===== src/rtl/oled_spi_arbiter.sv =====
// oled_spi_arbiter: round-robin owner of the single PmodOLEDrgb SPI byte transmitter.
// Ports: req/byte_* per requester in, tx_* to the transmitter, grant/burst_active/timeout_* status out.
// Latency: grant one edge after req; byte path req->tx is combinational; watchdog revokes stalled bursts.
module oled_spi_arbiter #(
  parameter int N_REQ   = 3,
  parameter int TIMEOUT = 4096
) (
  input  logic                     clk,
  input  logic                     rst,
  input  logic [N_REQ-1:0]         req,
  input  logic [N_REQ-1:0]         byte_valid,
  input  logic [8*N_REQ-1:0]       byte_data,
  input  logic [N_REQ-1:0]         byte_dc,
  input  logic [N_REQ-1:0]         byte_last,
  output logic [N_REQ-1:0]         byte_ready,
  output logic                     tx_valid,
  output logic [7:0]               tx_data,
  output logic                     tx_dc,
  input  logic                     tx_ready,
  output logic                     burst_active,
  output logic [N_REQ-1:0]         grant,
  output logic                     timeout_err,
  output logic [$clog2(N_REQ)-1:0] timeout_id
);

  localparam int PW = $clog2(N_REQ);
  localparam int WW = $clog2(TIMEOUT);
  localparam logic [WW-1:0] WD_LIMIT = WW'(TIMEOUT - 1);

  typedef enum logic {IDLE, BURST} state_t;

  state_t           state_q, state_d;
  logic [N_REQ-1:0] grant_q, grant_d;
  logic [PW-1:0]    gidx_q, gidx_d;     // index of the owner, kept beside the one-hot grant
  logic [PW-1:0]    ptr_q, ptr_d;       // last owner; search starts just above it
  logic [WW-1:0]    wd_q, wd_d;
  logic             terr_q, terr_d;
  logic [PW-1:0]    tid_q, tid_d;

  logic             win_found;
  logic [PW-1:0]    win_idx;
  logic             handshake;
  logic             last_sel;

  // Rotating search: first requester above the pointer, wrapping.
  always_comb begin
    win_found = 1'b0;
    win_idx   = '0;
    for (int k = 1; k <= N_REQ; k++) begin
      if (!win_found && req[(int'(ptr_q) + k) % N_REQ]) begin
        win_found = 1'b1;
        win_idx   = PW'((int'(ptr_q) + k) % N_REQ);
      end
    end
  end

  assign handshake = tx_valid && tx_ready;
  assign last_sel  = |(byte_last & grant_q);

  // State register
  always_ff @(posedge clk) begin
    if (rst) begin
      state_q <= IDLE;
      grant_q <= '0;
      gidx_q  <= '0;
      ptr_q   <= PW'(N_REQ - 1);
      wd_q    <= '0;
      terr_q  <= 1'b0;
      tid_q   <= '0;
    end else begin
      state_q <= state_d;
      grant_q <= grant_d;
      gidx_q  <= gidx_d;
      ptr_q   <= ptr_d;
      wd_q    <= wd_d;
      terr_q  <= terr_d;
      tid_q   <= tid_d;
    end
  end

  // Next-state logic
  always_comb begin
    state_d = state_q;
    grant_d = grant_q;
    gidx_d  = gidx_q;
    ptr_d   = ptr_q;
    wd_d    = wd_q;
    terr_d  = 1'b0;
    tid_d   = tid_q;
    case (state_q)
      IDLE: begin
        if (win_found) begin
          state_d = BURST;
          grant_d = {{(N_REQ-1){1'b0}}, 1'b1} << win_idx;
          gidx_d  = win_idx;
          wd_d    = '0;
        end
      end
      BURST: begin
        if (handshake) begin
          // A handshake always wins over the watchdog, even on the limit cycle.
          wd_d = '0;
          if (last_sel) begin
            state_d = IDLE;
            grant_d = '0;
            ptr_d   = gidx_q;
          end
        end else if (wd_q == WD_LIMIT) begin
          state_d = IDLE;
          grant_d = '0;
          ptr_d   = gidx_q;
          terr_d  = 1'b1;
          tid_d   = gidx_q;
        end else begin
          // Only reached below the limit, so the counter can never wrap.
          wd_d = wd_q + WW'(1);
        end
      end
      default: state_d = IDLE;
    endcase
  end

  // Outputs: one-hot AND-OR mux, forced quiet while rst is asserted.
  always_comb begin
    tx_valid   = 1'b0;
    tx_data    = 8'h00;
    tx_dc      = 1'b0;
    byte_ready = '0;
    if (state_q == BURST && !rst) begin
      for (int i = 0; i < N_REQ; i++) begin
        tx_valid = tx_valid | (byte_valid[i] & grant_q[i]);
        tx_data  = tx_data  | (byte_data[8*i +: 8] & {8{grant_q[i]}});
        tx_dc    = tx_dc    | (byte_dc[i] & grant_q[i]);
      end
      byte_ready = grant_q & {N_REQ{tx_ready}};
    end
  end

  assign grant        = grant_q;
  assign burst_active = (state_q == BURST);
  assign timeout_err  = terr_q;
  assign timeout_id   = tid_q;

endmodule


===== config.mk =====
export PLATFORM = ihp-sg13g2
export DESIGN_NAME = oled_spi_arbiter
export DESIGN_NICKNAME = d
export VERILOG_FILES = /design/src/rtl/oled_spi_arbiter.sv
export SDC_FILE = /design/constraint.sdc
export NUM_CORES = 1
export LEC_CHECK = 0
export BUFFER_PORTS_ARGS = -buffer_cell sg13g2_buf_2
export CORE_AREA = 18 18 92 95
export CTS_BUF_LIST = sg13g2_buf_8
export CTS_CLUSTER_SIZE = 7
export DETAILED_ROUTE_END_ITERATION = 12
export DIE_AREA = 0 0 110 113
export PLACE_DENSITY = 0.89
export SLEW_MARGIN = 20
export SYNTH_ARGS = -nofsm -noshare
export SYNTH_HDL_FRONTEND = slang
export SYNTH_SLANG_ARGS = --single-unit
export TNS_END_PERCENT = 30

===== constraint.sdc =====
create_clock -name clk -period 1.8 [get_ports clk]
set_clock_uncertainty 0.1 [all_clocks]
set_input_delay 0.18 -clock clk [delete_from_list [all_inputs] [get_ports clk]]
set_output_delay 0.18 -clock clk [all_outputs]
set_load 0.01 [all_outputs]

==> results.cfg, run 1 <==
[outcome]
status = complete, no violations

[critical_path]
critPathMaxFanout = 7
worst-setup-path-type = flop to flop
slowest_delay_ns = 0.30
path_cells = nand4_1 -> nor4_2 -> a21oi_2 -> buf_1 -> nand2b_1 -> a21oi_2
end_kind = flop
cpMaxStageDelayCell = nor4_2
cp.arrival_ns = 1.41
critPathRequiredTime_ns = 1.72
cpMostUsedCell = a21oi_2
cp-start-kind = flop

[sta]
finalHoldViolCount = 0
rsz0062_at_grt = no
period_minus_slack_ns = 1.49
min_period_over_period_pct = 82.9
maxSlewViolCount = 0
setup_violations = 0
slew_headroom_pct = 88.8
worst_pin_slew_ns = 0.280
final.setup.tns_ns = 0
holdWs_ns = 0.114
fmax_mhz = 670
drv_fanout = 0

[pwr]
power_mw = 1.14
power_density_nw_per_um2 = 324
ir_drop_uv = 6390
leakage_nw = 145

[layout]
layout_commonest_cell = buf_2
area_growth_pct = 27.2
diodes = 0
mostFrequentLayoutCells = buf_2, nand2_1, a21oi_1
drive_above_1_share_pct = 23.9
nNetsFinal = 320

[global_route]
grt_overflow = 0
use_metal2_pct = 17.3
grtUsagemetal4_pct = 0
grt_max_degree = 9
antenna_found_initial = 0
grt-busiest-layer = Metal2
grt_pass1_vias = 1520
grt_pass1_wl_um = 8910
metal3_usage_pct = 9.38
grtUsageTotal_pct = 6.37

[die]
coreArea_um2 = 5550
fp.dieW_um = 110
pin_count = 59
die_y_um = 113
num_tap_cells = 0
rows = 20
initial_core_util_pct = 49.7
dieArea_um2 = 12400

[synthesis]
syn_area_per_cell_um2 = 14.4
netlist_instances = 191
synth_seq_cells = 23
ys_seq_area_share_pct = 40.8
synthesis.area_um2 = 2760
synthTopCellsByArea = dfrbpq_1, a21oi_1, nand2_1
yosys.area.top_type = dfrbpq_1
synth_top_area_share_pct = 40.8
yosysWarnings = 1
synth_cell_types = 28

[run]
cap_violations = 0

[drt]
first_pass_iters = 4
routedWlPerCell_um = 21.0
routed_wl_um = 5870
drcViolationCount = 0
final_antenna_net_count = 0
drt_iter0_drc = 66
vias_per_cell = 5.74
vias = 1606

[clock_network]
ctsResizeCount = 0
worstSkewPairLatency_ns = 0.14
cts_buffer_depth = 2
hold_buffers = 0
clock_sinks = 23
cts_tree = built
clkTransAtPathRegs_ns = 0.03
cts_buffers = 5
cts_max_level = 2
cts_setup_buffers = 0
root_buffer = buf_8

[placement]
dp_hpwl_um = 4870
place_congestion = 0.558
port_buffers = 58

[hold_path]
min-delay-path-class = primary input to flop
[flip-flops by register name (all words and copies together) (netlist names)]
register and cells:
timeout_err 1, timeout_id 2, ptr_q 2, gidx_q 2
grant 3, burst_active 1, wd_q 12
[worst max-delay path: cells and delay by family, from the launching register on]
kind	cells	cell delay [ns]
AND/OR/NAND/NOR	3	0.63
AO/OA/AOI/OAI	2	0.23
flip-flops	1	0.23
buffers and inverters	1	0.16
[routing by layer]
layer | share of wire [%] | routed length, µm
Metal5 | 0.17 | 10
Metal4 | 1.6 | 95
Metal3 | 42 | 2460
Metal2 | 56 | 3300
[final cells by class]
class                   instances  area, µm²
inverters                      10       54.4
flip-flops and latches         23       1130
fillers                       302       2040
clock inverters                 1       5.44
clock buffers                   5        118
multi-input cells             146       1410
tie cells                      23        167
repair buffers                 72        628
[cell usage after synthesis (all sizes together)]
library cell / n
or4: 1
and2: 4
a22oi: 12
nor4: 1
o21ai: 11
or2: 3
and3: 5
nor2: 5
nand2: 32
xnor2: 1
nand3: 8
nand4: 3
nor3: 3
dfrbpq: 23
a21oi: 30
nand2b: 9
buf: 11
nand3b: 4
a221oi: 8
a21o: 3
nor2b: 3
tiehi: 1
inv: 10
[power by group]
group	total (mW)	internal, mW	switching (mW)
registers	0.706	0.699	0.00669
logic	0.107	0.0474	0.0592
clock network	0.325	0.206	0.119
total	1.14	0.953	0.185
[through the flow]
stage	cells	util (%)	worst slack [ns]	area, µm²
3_5_place_dp	274	61.0	0.341	3390
2_1_floorplan	213	-	0.559	2920
4_1_cts	280	63.2	0.324	3510
5_1_grt	280	63.2	0.207	3510
6_report	280	63.2	0.308	3510
3_3_place_gp	274	61.0	0.411	3390
[cells by family (layout without fill, tap and decap cells)]
group / Yosys count / after routing / synth area share (%)
other: 1 / 23 / 0.263
buffers and inverters: 21 / 88 / 7.76
XOR/XNOR: 1 / 1 / 0.526
flip-flops: 23 / 23 / 40.8
AO/OA/AOI/OAI: 64 / 64 / 24.4
AND/OR/NAND/NOR: 81 / 81 / 26.2
[path summary, 6_finish.rpt]
path	depth (start not counted)	from	end	slack, ns
worst min register to register	2	timeout_id[0]	timeout_id[0]	0.20
worst max-delay path	6	wd_q[0]	wd_q[2]	0.31
worst min-delay path	2	rst	timeout_id[0]	0.11
worst max register to register	6	wd_q[0]	wd_q[2]	0.31
Power figures use the tool's default switching activity.
==> run 2, diff against run 1 <==
--- a/config.mk
+++ b/config.mk
@@ -5,13 +5,14 @@
 export SDC_FILE = /design/constraint.sdc
 export NUM_CORES = 1
 export LEC_CHECK = 0
+export ABC_AREA = 1
 export BUFFER_PORTS_ARGS = -buffer_cell sg13g2_buf_2
-export CORE_AREA = 18 18 92 95
+export CORE_AREA = 18 18 96 99
 export CTS_BUF_LIST = sg13g2_buf_8
 export CTS_CLUSTER_SIZE = 7
 export DETAILED_ROUTE_END_ITERATION = 12
-export DIE_AREA = 0 0 110 113
-export PLACE_DENSITY = 0.89
+export DIE_AREA = 0 0 114 117
+export PLACE_DENSITY = 0.86
 export SLEW_MARGIN = 20
 export SYNTH_ARGS = -nofsm -noshare
 export SYNTH_HDL_FRONTEND = slang
==> constraint.sdc (replaced) <==
create_clock -name clk -period 1.3 [get_ports clk]
set_clock_uncertainty 0.1 [all_clocks]
set_input_delay 0.13 -clock clk [delete_from_list [all_inputs] [get_ports clk]]
set_output_delay 0.13 -clock clk [all_outputs]
set_load 0.01 [all_outputs]
==> run 2 against run 1 <==
Against the previous run:
- the flow now finishes with violations (setup timing)
- highest routed layer is now Metal4
- core utilization grew 4.9 points
- largest cell class unchanged
- critical endpoint is now wd_q[10]
- area after synthesis increased by 2.3%
- sequential cell count stayed put
==> results.cfg, run 2 <==
[synthesis]
yosysWarnings = 1
yosysMostFrequentCell = nand2_1
syn_area_per_cell_um2 = 12.0
netlist_instances = 235
synthTopCellsByArea = dfrbpq_1, nand2_1, nor2_1
yosys-top-cells-count = nand2_1, inv_1, nor2_1, dfrbpq_1, a21oi_1
synth_cell_types = 20
ys_seq_area_share_pct = 39.9
synth_flop_cell = dfrbpq_1
synth_seq_cells = 23
synthesis.area_um2 = 2820
yosys.area.top_type = dfrbpq_1
synth_top_area_share_pct = 39.9

[sta]
setup_violations = 20
maxSlewViolCount = 0
rsz0062_at_grt = yes
fmax_mhz = 696
period_minus_slack_ns = 1.44
finalHoldViolCount = 0
drv_fanout = 0
min_period_over_period_pct = 110
fin_ws_ns = -0.136
slew_headroom_pct = 92.2
worst_pin_slew_ns = 0.196
holdWs_ns = 0.187
final.setup.tns_ns = -2.05

[placement]
dp_hpwl_um = 5230
place_congestion = 0.452
port_buffers = 58

[clock_network]
cts_buffer_depth = 2
root_buffer = buf_8
cts_tree = built
worstSkewPairLatency_ns = 0.14
cts_buffers = 5
cts_max_level = 2
clock_sinks = 23
clkTransAtPathRegs_ns = 0.03

[die]
dieArea_um2 = 13300
rows = 21
num_tap_cells = 0
initial_core_util_pct = 45.7
die_y_um = 117
fp.dieW_um = 114
pin_count = 59
coreArea_um2 = 6170

[global_route]
grtUsageTotal_pct = 7.32
grt_max_degree = 9
antenna_found_initial = 0
grt_overflow = 0
grt_pass1_vias = 1831
grt_pass1_wl_um = 11200

[pwr]
power_density_nw_per_um2 = 396
ir_drop_uv = 3370
leakage_nw = 144

[outcome]
status = finished with violations
violations = setup timing

[layout]
layout_commonest_cell = buf_2
fillerInstances = 341
largest_reg_flops = 12
mostFrequentLayoutCells = buf_2, buf_1, nand2_1
drive_above_1_share_pct = 26.8
nNetsFinal = 419
top_register = wd_q
area_growth_pct = 49.0
diodes = 0

[drt]
drcViolationCount = 0
metal2Wirelength_um = 4160
drt_iter0_drc = 136
routed_wl_um = 6980
wl_metal4_um = 454
first_pass_iters = 4
vias_per_cell = 5.05
wl_metal3_um = 2360
final_antenna_net_count = 0
routedWlPerCell_um = 18.3
vias = 1925

[hold_path]
whs_path_depth = 2
worstHoldStart = timeout_id[0]
min-delay-path-class = flop to flop

[run]
cap_violations = 0

[critical_path]
path_cells = nand3_1 -> nor3_2 -> nand4_1 -> nor3_2 -> nand4_1 -> buf_2 -> buf_2 -> nand3_1 -> a21oi_1
end_kind = flop
cp.arrival_ns = 1.36
cp-start-kind = flop
r2r_cells = 9
critPathRequiredTime_ns = 1.22
worst-setup-path-type = flop to flop
worstSetupStartpoint = wd_q[1]
cpMaxStageDelayCell = dfrbpq_2
r2r_slack_ns = -0.14
slowest_delay_ns = 0.19
critPathMaxFanout = 6
r2r-start = wd_q[1]
## run 2: final timing paths
path | end
min reg2reg | timeout_id[0]
min | timeout_id[0]
max | wd_q[10]
max reg2reg | wd_q[10]
## run 2: logic make-up (layout without fill, tap and decap cells)
family          count (synthesis)  in the layout  share of synthesized area, %
compound gates                 35             35                          13.6
buf+inv                        47            171                          9.77
flops                          23             23                          39.9
other cells                     1             23                         0.257
simple gates                  129            129                          36.5
## run 2: timing repair
action                                  CTS  global route
hold buffers                              0             0
endpoints found under the setup margin   19            23
pin swaps                                 5             7
setup buffers                            29             2
gates resized for setup                  12            19
## run 2: layer usage
metal   GRT usage [%]  part of all wire [%]  vias up
Metal1              -                     -     1041
Metal3           8.86                    34       90
Metal4          0.381                   6.5        0
Metal2           21.3                    60      794
Metal5              0                     0        -
## run 2: critical path, delay by kind of cell, from the launching register on
kind | cells | cell delay, ns
and+or+nand+nor | 6 | 0.73
buffers and inverters | 2 | 0.25
DFF | 1 | 0.19
AOI/OAI and AO/OA | 1 | 0.06
## run 2: through the flow
stage	power (mW)	utilization (%)	instance area [µm²]	worst slack, ns	std cells
4_1_cts	1.67	67.0	4140	-0.0843	382
3_5_place_dp	1.19	60.4	3730	-0.107	345
5_1_grt	1.74	68.2	4210	-0.232	381
6_report	1.67	68.2	4210	-0.136	381
3_3_place_gp	1.19	60.4	3730	-0.0392	345
2_1_floorplan	1.10	-	2990	-0.0613	257
## run 2: power breakdown
part           switching, mW  internal (mW)
logic                  0.121         0.0972
registers            0.00570          0.975
clock network          0.178          0.291
## run 2: layout make-up
class,count,area (µm²),area share (%)
repair buffers,123,1040,24.7
inverters,40,221,5.26
flip-flops and latches,23,1130,26.9
tie cells,23,167,3.97
multi-input cells,164,1520,36.0
clock inverters,3,16.3,0.388
clock buffers,5,118,2.80
